===== config.mk =====
export PLATFORM = ihp-sg13g2
export DESIGN_NAME = phil_fork_arbiter_flat
export DESIGN_NICKNAME = d
export VERILOG_FILES = /design/src/rtl/phil_fork_arbiter_if.sv /design/src/rtl/phil_fork_arbiter.sv /design/src/flat_wrapper.sv
export SDC_FILE = /design/constraint.sdc
export NUM_CORES = 1
export LEC_CHECK = 0
export BUFFER_PORTS_ARGS = -buffer_cell sg13g2_buf_2
export CORE_MARGIN = 18
export CORE_UTILIZATION = 35
export DETAILED_ROUTE_END_ITERATION = 8
export GPL_ROUTABILITY_DRIVEN = 0
export GPL_TIMING_DRIVEN = 0
export HOLD_SLACK_MARGIN = 0.03
export PLACE_DENSITY = 0.48
export SYNTH_ARGS = -nofsm -noshare
export SYNTH_HDL_FRONTEND = slang
export SYNTH_SLANG_ARGS = --single-unit
export TNS_END_PERCENT = 10

===== constraint.sdc =====
create_clock -name clk -period 3.5 [get_ports clk]
set_input_delay 0.35 -clock clk [delete_from_list [all_inputs] [get_ports clk]]
set_output_delay 0.35 -clock clk [all_outputs]
set_load 0.01 [all_outputs]

===== src/rtl/phil_fork_arbiter_if.sv =====
// Request/release and grant bundle between the philosopher controllers
// and the fork arbiter. The master drives strobes; the slave (arbiter)
// drives grants, fork occupancy, starvation flags and the meal count.
interface phil_fork_arbiter_if #(
    parameter int N_PHIL = 5,
    parameter int MEAL_W = 16
);
    logic [N_PHIL-1:0] req;
    logic [N_PHIL-1:0] rel;
    logic [N_PHIL-1:0] grant;
    logic [N_PHIL-1:0] fork_busy;
    logic [N_PHIL-1:0] starve;
    logic [MEAL_W-1:0] meals;

    modport master (
        output req, rel,
        input  grant, fork_busy, starve, meals
    );

    modport slave (
        input  req, rel,
        output grant, fork_busy, starve, meals
    );
endinterface


===== src/rtl/phil_fork_arbiter.sv =====
// Dining-philosophers fork arbiter. Philosopher i eats with forks i and
// i+1 (mod N), both granted atomically. Grants follow a round-robin scan
// from rr_ptr, with starving philosophers scanned first and their
// neighbours held off until the starving one gets to eat.
module phil_fork_arbiter #(
    parameter int N_PHIL     = 5,
    parameter int WAIT_W     = 4,
    parameter int STARVE_LIM = 8,
    parameter int MEAL_W     = 16
) (
    input  logic               clk,
    input  logic               reset,
    phil_fork_arbiter_if.slave bus
);
    localparam int PTR_W = (N_PHIL > 1) ? $clog2(N_PHIL) : 1;

    logic [N_PHIL-1:0] grant_r;
    logic [N_PHIL-1:0] fork_busy_r;
    logic [N_PHIL-1:0] starve_r;
    logic [MEAL_W-1:0] meals_r;
    logic [WAIT_W-1:0] wait_r [N_PHIL];
    logic [PTR_W-1:0]  rr_ptr_r;

    logic [N_PHIL-1:0] held_s;
    logic [N_PHIL-1:0] fork_held_s;
    logic [N_PHIL-1:0] cand_s;
    logic [N_PHIL-1:0] excl_s;
    logic [N_PHIL-1:0] claim_s;
    logic [N_PHIL-1:0] new_grant_s;
    logic [N_PHIL-1:0] grant_nxt_s;
    logic [N_PHIL-1:0] fork_busy_nxt_s;
    logic [N_PHIL-1:0] starve_nxt_s;
    logic [MEAL_W-1:0] meals_nxt_s;
    logic [WAIT_W-1:0] wait_nxt_s [N_PHIL];
    logic [PTR_W-1:0]  rr_ptr_nxt_s;
    logic              any_s;
    logic              ok_s;
    int                last_s;
    int                idx_s;

    // Ring successor index.
    function automatic int nxt(input int i);
        return (i == N_PHIL - 1) ? 0 : i + 1;
    endfunction

    // Ring predecessor index.
    function automatic int prv(input int i);
        return (i == 0) ? N_PHIL - 1 : i - 1;
    endfunction

    assign bus.grant     = grant_r;
    assign bus.fork_busy = fork_busy_r;
    assign bus.starve    = starve_r;
    assign bus.meals     = meals_r;

    // Fork availability (a releasing holder frees its forks this cycle),
    // grant candidates and neighbours locked out by starving philosophers.
    always_comb begin
        held_s      = grant_r & ~bus.rel;
        cand_s      = bus.req & ~grant_r & ~bus.rel;
        fork_held_s = '0;
        excl_s      = '0;
        for (int f = 0; f < N_PHIL; f++) begin
            fork_held_s[f] = held_s[f] | held_s[prv(f)];
        end
        // A starving neighbour with a lower index is not locked out, so
        // of two adjacent starving philosophers the lower index wins.
        for (int j = 0; j < N_PHIL; j++) begin
            excl_s[prv(j)] = excl_s[prv(j)] |
                (starve_r[j] & ~(starve_r[prv(j)] & (prv(j) < j)));
            excl_s[nxt(j)] = excl_s[nxt(j)] |
                (starve_r[j] & ~(starve_r[nxt(j)] & (nxt(j) < j)));
        end
    end

    // Grant scan: starving philosophers in index order, then everyone
    // else in round-robin order; forks taken earlier in the scan are claimed.
    always_comb begin
        claim_s     = '0;
        new_grant_s = '0;
        any_s       = 1'b0;
        ok_s        = 1'b0;
        last_s      = 0;
        idx_s       = 0;
        for (int i = 0; i < N_PHIL; i++) begin
            ok_s = starve_r[i] & cand_s[i] & ~excl_s[i] &
                   ~fork_held_s[i] & ~fork_held_s[nxt(i)] &
                   ~claim_s[i] & ~claim_s[nxt(i)];
            new_grant_s[i]      = new_grant_s[i] | ok_s;
            claim_s[i]          = claim_s[i] | ok_s;
            claim_s[nxt(i)]     = claim_s[nxt(i)] | ok_s;
            last_s              = ok_s ? i : last_s;
            any_s               = any_s | ok_s;
        end
        for (int i = 0; i < N_PHIL; i++) begin
            idx_s = int'(rr_ptr_r) + i;
            idx_s = (idx_s >= N_PHIL) ? idx_s - N_PHIL : idx_s;
            ok_s  = ~starve_r[idx_s] & cand_s[idx_s] & ~excl_s[idx_s] &
                    ~fork_held_s[idx_s] & ~fork_held_s[nxt(idx_s)] &
                    ~claim_s[idx_s] & ~claim_s[nxt(idx_s)];
            new_grant_s[idx_s]  = new_grant_s[idx_s] | ok_s;
            claim_s[idx_s]      = claim_s[idx_s] | ok_s;
            claim_s[nxt(idx_s)] = claim_s[nxt(idx_s)] | ok_s;
            last_s              = ok_s ? idx_s : last_s;
            any_s               = any_s | ok_s;
        end
        rr_ptr_nxt_s = any_s ? PTR_W'(nxt(last_s)) : rr_ptr_r;
    end

    // Next grants, fork occupancy, meal count and wait/starve tracking.
    always_comb begin
        grant_nxt_s     = (grant_r & ~bus.rel) | new_grant_s;
        fork_busy_nxt_s = '0;
        meals_nxt_s     = meals_r;
        starve_nxt_s    = starve_r;
        for (int f = 0; f < N_PHIL; f++) begin
            fork_busy_nxt_s[f] = grant_nxt_s[f] | grant_nxt_s[prv(f)];
        end
        for (int i = 0; i < N_PHIL; i++) begin
            meals_nxt_s = meals_nxt_s + {{(MEAL_W-1){1'b0}},
                (grant_r[i] & bus.rel[i] & ~(&meals_nxt_s))};
        end
        for (int i = 0; i < N_PHIL; i++) begin
            wait_nxt_s[i] = wait_r[i];
            if (!bus.req[i] || new_grant_s[i]) begin
                wait_nxt_s[i]   = '0;
                starve_nxt_s[i] = 1'b0;
            end else if (cand_s[i]) begin
                wait_nxt_s[i]   = (&wait_r[i]) ? wait_r[i] : wait_r[i] + WAIT_W'(1);
                starve_nxt_s[i] = starve_r[i] | (wait_nxt_s[i] >= WAIT_W'(STARVE_LIM));
            end else begin
                wait_nxt_s[i]   = wait_r[i];
                starve_nxt_s[i] = starve_r[i];
            end
        end
    end

    // State registers with synchronous active-low reset.
    always_ff @(posedge clk) begin
        if (!reset) begin
            grant_r     <= '0;
            fork_busy_r <= '0;
            starve_r    <= '0;
            meals_r     <= '0;
            rr_ptr_r    <= '0;
            for (int i = 0; i < N_PHIL; i++) begin
                wait_r[i] <= '0;
            end
        end else begin
            grant_r     <= grant_nxt_s;
            fork_busy_r <= fork_busy_nxt_s;
            starve_r    <= starve_nxt_s;
            meals_r     <= meals_nxt_s;
            rr_ptr_r    <= rr_ptr_nxt_s;
            for (int i = 0; i < N_PHIL; i++) begin
                wait_r[i] <= wait_nxt_s[i];
            end
        end
    end
endmodule


===== src/flat_wrapper.sv =====
// flat-port wrapper written by rule: the top's interface ports become plain ports
module phil_fork_arbiter_flat 
#(
    parameter int N_PHIL     = 5,
    parameter int WAIT_W     = 4,
    parameter int STARVE_LIM = 8,
    parameter int MEAL_W     = 16
)
  (clk, reset, bus_req, bus_rel, bus_grant, bus_fork_busy, bus_starve, bus_meals);
  phil_fork_arbiter_if #(.N_PHIL(N_PHIL), .MEAL_W(MEAL_W)) bus_i ();
  input  logic clk;
  input  logic reset;
  input wire logic [$bits(bus_i.req)-1:0] bus_req;
  input wire logic [$bits(bus_i.rel)-1:0] bus_rel;
  output wire logic [$bits(bus_i.grant)-1:0] bus_grant;
  output wire logic [$bits(bus_i.fork_busy)-1:0] bus_fork_busy;
  output wire logic [$bits(bus_i.starve)-1:0] bus_starve;
  output wire logic [$bits(bus_i.meals)-1:0] bus_meals;
  assign bus_i.req = bus_req;
  assign bus_i.rel = bus_rel;
  assign bus_grant = bus_i.grant;
  assign bus_fork_busy = bus_i.fork_busy;
  assign bus_starve = bus_i.starve;
  assign bus_meals = bus_i.meals;
  phil_fork_arbiter #(.N_PHIL(N_PHIL), .WAIT_W(WAIT_W), .STARVE_LIM(STARVE_LIM), .MEAL_W(MEAL_W)) u_core (.clk(clk), .reset(reset), .bus(bus_i));
endmodule

==> impl_metrics.env, run 1 <==
export IMPL_required_ns=3.56
export IMPL_reg2reg_depth=26
export IMPL_fp_dieArea_sq_mm=0.05012
export IMPL_crit_fanout=8
export IMPL_synth_avg_cell_area_sq_um=11.52
export IMPL_drive_gt1_share_pct=14.27
export IMPL_grt_pass1_vias=8455
export IMPL_finalWirelength_mm=39.52
export IMPL_dp_cells=1209
export IMPL_layout_nets=1329
export IMPL_vias_per_cell=6.655
export IMPL_insertion_delay_ns=0.18
export IMPL_setup_viol=6
export IMPL_antenna_found_initial=0
export IMPL_yosysSeqAreaShare_pct=21.42
export IMPL_synthesis_area_sq_mm=0.01235
export IMPL_hp_start="u_core.wait_r[0][17]"
export IMPL_grt_ovfl_total=0
export IMPL_first_pass_iters=5
export IMPL_yosys_most_used_dff="dfrbpq_1"
export IMPL_r2r_end="u_core.bus.meals[5]"
export IMPL_crit_arrival_ns=3.60
export IMPL_clock_sinks=54
export IMPL_tightestPinTransition_ns=0.4270
export IMPL_core_area_sq_mm=0.03467
export IMPL_hold_depth=2
export IMPL_initial_utilization_pct=35.63
export IMPL_worstSetupPathType="in -> reg"
export IMPL_ant_nets=0
export IMPL_io_pins=43
export IMPL_numCtsBuffers=9
export IMPL_htree_levels=3
export IMPL_regToRegSetupSlack_ns=-0.04
export IMPL_layout_common_cells="buf_1, o21ai_1, nor2_1"
export IMPL_taps=0
export IMPL_start_kind="input port"
export IMPL_root_buffer="buf_8"
export IMPL_synth_cell_types=37
export IMPL_status="complete, but fails checks"
export IMPL_syn_inst=1072
export IMPL_max_freq_ghz=0.2818
export IMPL_clock_path_buffers=2
export IMPL_ir_drop_v=0.006141
export IMPL_dpl_hpwl_mm=31.05
export IMPL_cp_depth=27
export IMPL_clkTransAtPathRegs_ns=0.03
export IMPL_drtIter0Drc=579
export IMPL_max_stage_delay_ns=0.21
export IMPL_layout_commonest_cell="buf_1"
export IMPL_endpoint_kind="flip-flop"
export IMPL_drv_fanout=0
export IMPL_port_buffers=36
export IMPL_wl_per_cell_um=30.00
export IMPL_die_width_um=223.9
export IMPL_slew_viol_final=0
export IMPL_fin_crit_sh_pct=101.4
export IMPL_setup_ws_ns=-0.04807
export IMPL_cts_tree="done"
export IMPL_num_rows=49
export IMPL_hold_viol=0
export IMPL_critPathBufInv=11
export IMPL_num_antenna_cells=0
export IMPL_hold_path_class="reg -> reg"
export IMPL_synthTopCellsByArea="dfrbpq_1, a21oi_1, o21ai_1"
export IMPL_drv_cap=0
export IMPL_postPlaceCellArea_sq_mm=0.01341
export IMPL_rr_startpoint="u_core.bus.meals[8]"
export IMPL_grt_setup_unrepaired="yes"
export IMPL_slew_headroom_pct=82.97
export IMPL_critPathSlowestCell="a221oi_1"
export IMPL_grt_pass1_wl_mm=58.70
export IMPL_grt_max_degree=9
export IMPL_die_height_um=223.9
export IMPL_vias=8764
export IMPL_violations="setup timing"
export IMPL_leakage_nw=1272
export IMPL_yosysWarnings=2
export IMPL_synth_top_area_share_pct=21.42
export IMPL_skew_ns=0.005095
export IMPL_period_needed_ns=3.548
export IMPL_grt_util_all_layers_pct=10.10
export IMPL_min_to="u_core.wait_r[0][17]"
export IMPL_area_delta_synth_final_pct=20.68
export IMPL_ys_ff_latch=54
export IMPL_yosysTopAreaCell="dfrbpq_1"
export IMPL_design_area_sq_mm=0.01491
export IMPL_drc=0
export IMPL_finalNonFillerCells=1317
export IMPL_powerDensity_mw_per_mm2=196.5
export IMPL_critPathTopFamily="simple AND/OR/NAND/NOR gates"
## area by class of cell
cell class | count | area [sq um]
fillers | 2325 | 19770
multi-input cells | 863 | 8814
flip-flops and latches | 54 | 2654
repair buffers | 200 | 1831
plain buffers | 92 | 758.4
tie cells | 54 | 391.9
inverters | 43 | 234.1
clock buffers | 9 | 212.3
clock inverters | 2 | 10.89
## per-stage QoR
| stage | TNS, ns | worst slack (ns) | hold WS, ns | power, mW | utilization (%) |
|---|---|---|---|---|---|
| 6_report | -0.1968 | -0.04807 | 0.3143 | 2.930 | 42.99 |
| 3_5_place_dp | -37.03 | -1.010 | 0.3029 | 2.429 | 38.68 |
| 3_3_place_gp | -31.13 | -0.8571 | 0.3034 | 2.397 | 37.68 |
| 2_1_floorplan | 0 | 0.008026 | 0.2822 | 1.965 | - |
| 4_1_cts | -0.09816 | -0.02370 | 0.3150 | 2.832 | 41.28 |
| 5_1_grt | -3.112 | -0.2585 | 0.3432 | 3.130 | 42.99 |
## where the power goes
part,switching [mW],internal (mW)
clock network,0.155,0.191
logic,0.988,0.626
registers,0.0327,0.936
## sequential cells by signal, summed over array words and instances, names as in the netlist
register,count
u_core.bus.fork_busy,5
u_core.bus.grant,5
u_core.bus.meals,16
u_core.bus.starve,5
u_core.rr_ptr_r,3
u_core.wait_r,20
## worst reg2reg max path: stages, from the launching register on
cell	delay, ns
dfrbpq_2	0.22
buf_8	0.09
nand4_1	0.11
buf_2	0.12
buf_8	0.08
or4_1	0.25
a21oi_2	0.12
buf_2	0.11
and3_1	0.12
a21o_1	0.14
nor4_2	0.06
buf_2	0.10
buf_1	0.07
buf_1	0.07
and3_1	0.10
a221oi_1	0.21
nand3_1	0.13
nor4_2	0.18
buf_2	0.14
buf_1	0.09
and2_2	0.11
o21ai_1	0.08
and3_2	0.17
buf_8	0.10
a221oi_1	0.18
or3_1	0.14
and3_1	0.13
## synthesized netlist by cell type (12+ instances only)
master / number
nor4_1: 18
and3_1: 28
a21oi_1: 103
nor2_1: 105
inv_1: 43
a221oi_1: 24
o21ai_1: 99
xnor2_1: 19
or3_1: 12
buf_2: 12
nand3_1: 65
and2_1: 36
a22oi_1: 24
dfrbpq_1: 54
buf_1: 94
nor2b_1: 12
nor3_1: 44
and4_1: 21
nand4_1: 25
a21o_1: 38
nand2_1: 100
mux2_1: 12
nand2b_1: 25
or2_1: 19
## logic make-up after synthesis
logic type      synth area share, %
mux                           2.380
flops                         21.42
simple gates                  39.53
compound gates                24.50
buf+inv                       9.181
xor+xnor                      2.938
other cells                 0.05876
## per-layer routing
| layer | global-route usage, % | wire (um) |
|---|---|---|
| Metal5 | 0 | 111 |
| Metal4 | 0.1388 | 2659 |
| Metal3 | 19.00 | 20410 |
| Metal2 | 21.44 | 16340 |
## worst max path at each step
| stage | start | endpoint | slack, ns |
|---|---|---|---|
| after floorplan | bus_rel[0] | u_core.bus.meals[9] | 0.008 |
| after global placement | u_core.bus.meals[9] | u_core.bus.meals[9] | -0.86 |
| after detailed placement | u_core.bus.meals[3] | u_core.bus.meals[3] | -1.01 |
| after CTS | u_core.bus.meals[3] | u_core.bus.meals[3] | -0.02 |
| after global routing | u_core.bus.meals[8] | u_core.bus.meals[15] | -0.26 |
| final | bus_rel[0] | u_core.bus.meals[5] | -0.05 |
## repair_timing
| item | CTS | global route |
|---|---|---|
| gates resized for setup | 57 | 67 |
| hold buffers | 0 | 0 |
| setup buffers | 67 | 49 |
| endpoints found under the setup margin | 54 | 53 |
| pin swaps | 41 | 45 |
(Power assumes the default switching activity.)
==> inputs of run 2 (changes only) <==
--- a/config.mk
+++ b/config.mk
@@ -13,6 +13,8 @@
 export GPL_TIMING_DRIVEN = 0
 export HOLD_SLACK_MARGIN = 0.03
 export PLACE_DENSITY = 0.48
+export SKIP_LAST_GASP = 1
+export SLEW_MARGIN = 10
 export SYNTH_ARGS = -nofsm -noshare
 export SYNTH_HDL_FRONTEND = slang
 export SYNTH_SLANG_ARGS = --single-unit
==> run 2 against run 1 <==
  * The flow still finishes with violations (setup timing)
  * Utilization down 0.25 points
  * Critical endpoint unchanged
  * Via count up 0.21%
  * Worst hold slack about the same
  * Register-to-register slack about the same
  * Clock power about the same
  * Worst setup slack worse by 0.019 ns
  * Largest cell class unchanged
  * Sequential share of layout area up 0.10 points
==> impl_metrics.env, run 2 (synthesis gave the netlist of run 1 again) <==
export IMPL_status="complete, but fails checks"
export IMPL_violations="setup timing"
export IMPL_max_freq_ghz=0.2803
export IMPL_insertion_delay_ns=0.18
export IMPL_grt_util_all_layers_pct=10.09
export IMPL_num_rows=49
export IMPL_area_delta_synth_final_pct=19.99
export IMPL_largest_reg_flops=20
export IMPL_fin_crit_sh_pct=101.9
export IMPL_clock_sinks=54
export IMPL_required_ns=3.56
export IMPL_period_needed_ns=3.567
export IMPL_port_buffers=36
export IMPL_layout_nets=1328
export IMPL_ir_drop_v=0.006126
export IMPL_hold_depth=2
export IMPL_fillers=2334
export IMPL_ant_nets=0
export IMPL_grt_max_degree=9
export IMPL_critPathBufInv=11
export IMPL_cts_hold_buf=0
export IMPL_slew_headroom_pct=83.56
export IMPL_dpl_hpwl_mm=31.05
export IMPL_grt_setup_unrepaired="yes"
export IMPL_wl_per_cell_um=29.91
export IMPL_place_ws_ns=-1.010
export IMPL_num_antenna_cells=0
export IMPL_max_stage_delay_ns=0.20
export IMPL_tightestPinTransition_ns=0.4121
export IMPL_hold_viol=0
export IMPL_setup_viol=11
export IMPL_endpoint_kind="flip-flop"
export IMPL_worstSetupPathType="in -> reg"
export IMPL_taps=0
export IMPL_leakage_nw=1274
export IMPL_drive_gt1_share_pct=13.60
export IMPL_skew_ns=0.005352
export IMPL_core_area_sq_mm=0.03467
export IMPL_vias_per_cell=6.673
export IMPL_grt_ovfl_total=0
export IMPL_finalWirelength_mm=39.37
export IMPL_first_pass_iters=5
export IMPL_largest_register="u_core.wait_r"
export IMPL_hold_path_class="reg -> reg"
export IMPL_antenna_found_initial=0
export IMPL_io_pins=43
export IMPL_drv_fanout=0
export IMPL_die_width_um=223.9
export IMPL_drtIter0Drc=591
export IMPL_numCtsBuffers=9
export IMPL_fin_util_pct=42.75
export IMPL_crit_fanout=8
export IMPL_root_buffer="buf_8"
export IMPL_cp_depth=27
export IMPL_vias=8782
export IMPL_initial_utilization_pct=35.63
export IMPL_layout_common_cells="buf_1, o21ai_1, nor2_1"
export IMPL_slew_viol_final=0
export IMPL_critPathTopFamily="simple AND/OR/NAND/NOR gates"
export IMPL_postPlaceCellArea_sq_mm=0.01341
export IMPL_grt_pass1_vias=8456
export IMPL_powerDensity_mw_per_mm2=196.8
export IMPL_drv_cap=0
export IMPL_layout_commonest_cell="buf_1"
export IMPL_design_area_sq_mm=0.01482
export IMPL_die_height_um=223.9
export IMPL_grt_pass1_wl_mm=58.63
export IMPL_crit_arrival_ns=3.62
export IMPL_hold_slack_ns=0.3143
export IMPL_cts_tree="done"
export IMPL_htree_levels=3
export IMPL_clkTransAtPathRegs_ns=0.03
export IMPL_setup_ws_ns=-0.06710
export IMPL_clock_path_buffers=2
export IMPL_fp_dieArea_sq_mm=0.05012
export IMPL_critPathSlowestCell="a221oi_1"
export IMPL_start_kind="input port"
export IMPL_drc=0
export IMPL_reg2reg_depth=25
-- run 2: cell types whose count changed in the layout (fill, tap and decap cells not counted), moves of 2 or more --
cell | before | now
a21oi_1 | 92 | 95
buf_8 | 20 | 18
a21oi_2 | 17 | 14
buf_1 | 186 | 190
buf_4 | 15 | 11
-- run 2: area by class of cell --
class                           count  area, sq um  area share (%)
Timing Repair Buffer              200         1796           12.12
Sequential cell                    54         2654           17.91
Buffer                             91        725.8           4.897
Multi-Input combinational cell    863         8796           59.35
Tie cell                           54        391.9           2.644
Clock buffer                        9        212.3           1.432
Inverter                           43        234.1           1.579
Clock inverter                      2        10.89         0.07345
-- run 2: path summary, 6_finish.rpt --
check,startpoint,end,slack [ns]
setup / recovery,bus_rel[0],u_core.bus.meals[5],-0.07
hold / removal,u_core.wait_r[0][17],u_core.wait_r[0][17],0.31
setup reg to reg,u_core.bus.meals[6],u_core.bus.meals[5],-0.05
hold reg to reg,u_core.wait_r[0][17],u_core.wait_r[0][17],0.31
-- run 2: tightest hold or removal path, delay by kind of cell (launching register included) --
| kind | cells | cell delay (ns) |
|---|---|---|
| compound gates | 1 | 0.05 |
| simple gates | 1 | 0.03 |
| flops | 1 | 0.19 |
-- run 2: what timing repair did --
item	CTS	global route
resized for setup	47	63
setup buffers	67	49
endpoints found under the setup margin	54	53
pin swaps	40	41
-- run 2: power by group --
part	switching (mW)	internal [mW]	total (mW)
Combinational	0.981	0.614	1.59
Sequential	0.0378	0.936	0.974
Clock	0.155	0.191	0.347
Total	1.17	1.74	2.92
-- run 2: through the flow --
stage	total power [mW]	std cells	TNS (ns)
2_1_floorplan	1.965	1125	0
3_3_place_gp	2.397	1161	-31.13
3_5_place_dp	2.429	1209	-37.03
4_1_cts	2.826	1274	-1.527
5_1_grt	3.115	1316	-3.304
6_report	2.917	1316	-0.3625
-- run 2: metal layers --
layer | track usage [%] | routed length, um | vias up
Metal2 | 21.35 | 16400 | 4084
Metal5 | 0 | 187 | -
Metal4 | 0.1735 | 2410 | 27
Metal1 | - | - | 4271
Metal3 | 19.01 | 20370 | 400
==> inputs of run 3 (changes only) <==
--- a/config.mk
+++ b/config.mk
@@ -13,6 +13,7 @@
 export GPL_TIMING_DRIVEN = 0
 export HOLD_SLACK_MARGIN = 0.03
 export PLACE_DENSITY = 0.48
+export SETUP_SLACK_MARGIN = 0.05
 export SKIP_LAST_GASP = 1
 export SLEW_MARGIN = 10
 export SYNTH_ARGS = -nofsm -noshare
==> run 3 against run 2 <==
  * The run still ends with setup timing unresolved
  * Combinational power hardly changed
  * Via count is 2.4% lower
  * Count of clock-buffer cells in the layout stayed put
  * Fmax is 1.0% higher
  * Register-to-register slack better by 0.02 ns
  * Sequential cell count stayed put
  * Critical endpoint is now u_core.bus.meals[13]
==> impl_metrics.env, run 3 (synthesis gave the netlist of run 1 again) <==
export IMPL_vias=8570
export IMPL_clkTransAtPathRegs_ns=0.04
export IMPL_endpoint_kind="flip-flop"
export IMPL_die_width_um=223.9
export IMPL_insertion_delay_ns=0.19
export IMPL_clock_sinks=54
export IMPL_num_rows=49
export IMPL_cpMostUsedCell="buf_2"
export IMPL_layout_nets=1303
export IMPL_drv_cap=0
export IMPL_crit_arrival_ns=3.56
export IMPL_fin_crit_sh_pct=100.9
export IMPL_ant_nets=0
export IMPL_die_height_um=223.9
export IMPL_critPathSlowestCell="dfrbpq_2"
export IMPL_initial_utilization_pct=35.63
export IMPL_layout_commonest_cell="buf_1"
export IMPL_rr_startpoint="u_core.bus.grant[0]"
export IMPL_finalWirelength_mm=38.62
export IMPL_skew_ns=0.007875
export IMPL_setup_viol=2
export IMPL_grt_pass1_wl_mm=57.32
export IMPL_grt_ovfl_total=0
export IMPL_largest_reg_flops=20
export IMPL_taps=0
export IMPL_period_needed_ns=3.531
export IMPL_max_stage_delay_ns=0.21
export IMPL_drive_gt1_share_pct=14.79
export IMPL_io_pins=43
export IMPL_r2r_end="u_core.bus.meals[13]"
export IMPL_dpl_hpwl_mm=30.88
export IMPL_first_pass_iters=5
export IMPL_layout_common_cells="buf_1, o21ai_1, nor2_1"
export IMPL_hold_slack_ns=0.3180
export IMPL_htree_levels=3
export IMPL_drc=0
export IMPL_leakage_nw=1280
export IMPL_max_freq_ghz=0.2832
export IMPL_powerDensity_mw_per_mm2=199.6
export IMPL_reg2reg_depth=28
export IMPL_numCtsBuffers=9
export IMPL_hold_depth=2
export IMPL_status="complete, but fails checks"
export IMPL_grt_pass1_vias=8256
export IMPL_start_kind="flip-flop"
export IMPL_port_buffers=36
export IMPL_fin_util_pct=42.59
export IMPL_slew_viol_final=0
export IMPL_tightestPinTransition_ns=0.3887
export IMPL_setup_ws_ns=-0.03073
export IMPL_core_area_sq_mm=0.03467
export IMPL_grt_util_all_layers_pct=9.868
export IMPL_hold_path_class="reg -> reg"
export IMPL_cts_tree="done"
export IMPL_hold_viol=0
export IMPL_antenna_found_initial=0
export IMPL_regToRegSetupSlack_ns=-0.03
export IMPL_crit_fanout=8
export IMPL_ir_drop_v=0.005343
export IMPL_wl_per_cell_um=29.92
export IMPL_fillers=2342
export IMPL_drv_fanout=0
export IMPL_min_to="u_core.wait_r[0][5]"
export IMPL_clock_path_buffers=2
export IMPL_violations="setup timing"
export IMPL_setup_tns_ns=-0.03284
export IMPL_hp_start="u_core.wait_r[0][5]"
export IMPL_drtIter0Drc=623
export IMPL_place_ws_ns=-0.9563
export IMPL_grt_setup_unrepaired="yes"
export IMPL_worstSetupPathType="reg -> reg"
export IMPL_slew_headroom_pct=84.50
export IMPL_root_buffer="buf_8"
export IMPL_area_delta_synth_final_pct=19.55
export IMPL_largest_register="u_core.wait_r"
export IMPL_fp_dieArea_sq_mm=0.05012
export IMPL_required_ns=3.53
export IMPL_grt_max_degree=9
export IMPL_vias_per_cell=6.638
export IMPL_num_antenna_cells=0
[run 3: worst max-delay path, delay by kind of cell (launching register included)]
kind | cells | cell delay (ns)
AOI/OAI and AO/OA | 5 | 0.61
buffers and inverters | 12 | 1.26
DFF | 1 | 0.21
and+or+nand+nor | 11 | 1.28
[run 3: worst max-delay path by stage]
stage	startpoint	end	slack, ns	cells after the start
global placement	u_core.bus.meals[9]	u_core.bus.meals[13]	-0.81	19
global route	u_core.bus.meals[8]	u_core.bus.meals[13]	-0.22	28
floorplan	bus_rel[0]	u_core.bus.meals[13]	0.06	22
CTS	u_core.rr_ptr_r[0]	u_core.wait_r[0][5]	-0.07	23
finish	u_core.bus.grant[0]	u_core.bus.meals[13]	-0.03	28
detailed placement	bus_rel[0]	u_core.wait_r[0][5]	-0.96	24
[run 3: per-stage QoR]
| stage | cells | power (mW) | area [sq um] |
|---|---|---|---|
| after CTS | 1262 | 2.850 | 14190 |
| after global routing | 1291 | 3.138 | 14770 |
| after global placement | 1161 | 2.402 | 13070 |
| final | 1291 | 2.947 | 14770 |
| after detailed placement | 1209 | 2.432 | 13420 |
| after floorplan | 1125 | 1.965 | 12740 |
[run 3: metal layers]
metal,wire (um),global-route usage [%],share of wire (%)
Metal4,2083,0.2082,5.4
Metal5,72,0,0.19
Metal2,17170,21.51,44
Metal3,19300,18.06,50
[run 3: cell type report]
cell class	count	area, sq um	area share, %
Multi-Input combinational cell	863	8782	59.47
Tie cell	54	391.9	2.654
Clock buffer	9	212.3	1.438
Timing Repair Buffer	163	1501	10.16
Inverter	43	234.1	1.585
Buffer	103	981.6	6.647
Clock inverter	2	10.89	0.07372
Sequential cell	54	2654	17.98
[run 3: report_power, final]
| part | total [mW] | switching [mW] | internal [mW] |
|---|---|---|---|
| Sequential | 0.978 | 0.0409 | 0.937 |
| Clock | 0.359 | 0.166 | 0.191 |
| Combinational | 1.61 | 0.978 | 0.633 |
[run 3: repair_timing]
item / CTS / global route
setup endpoints to repair: 54 / 53
hold buffers: 0 / 0
pin swaps: 43 / 35
resized for setup: 47 / 80
setup buffers: 45 / 34
gates cloned: 0 / 0
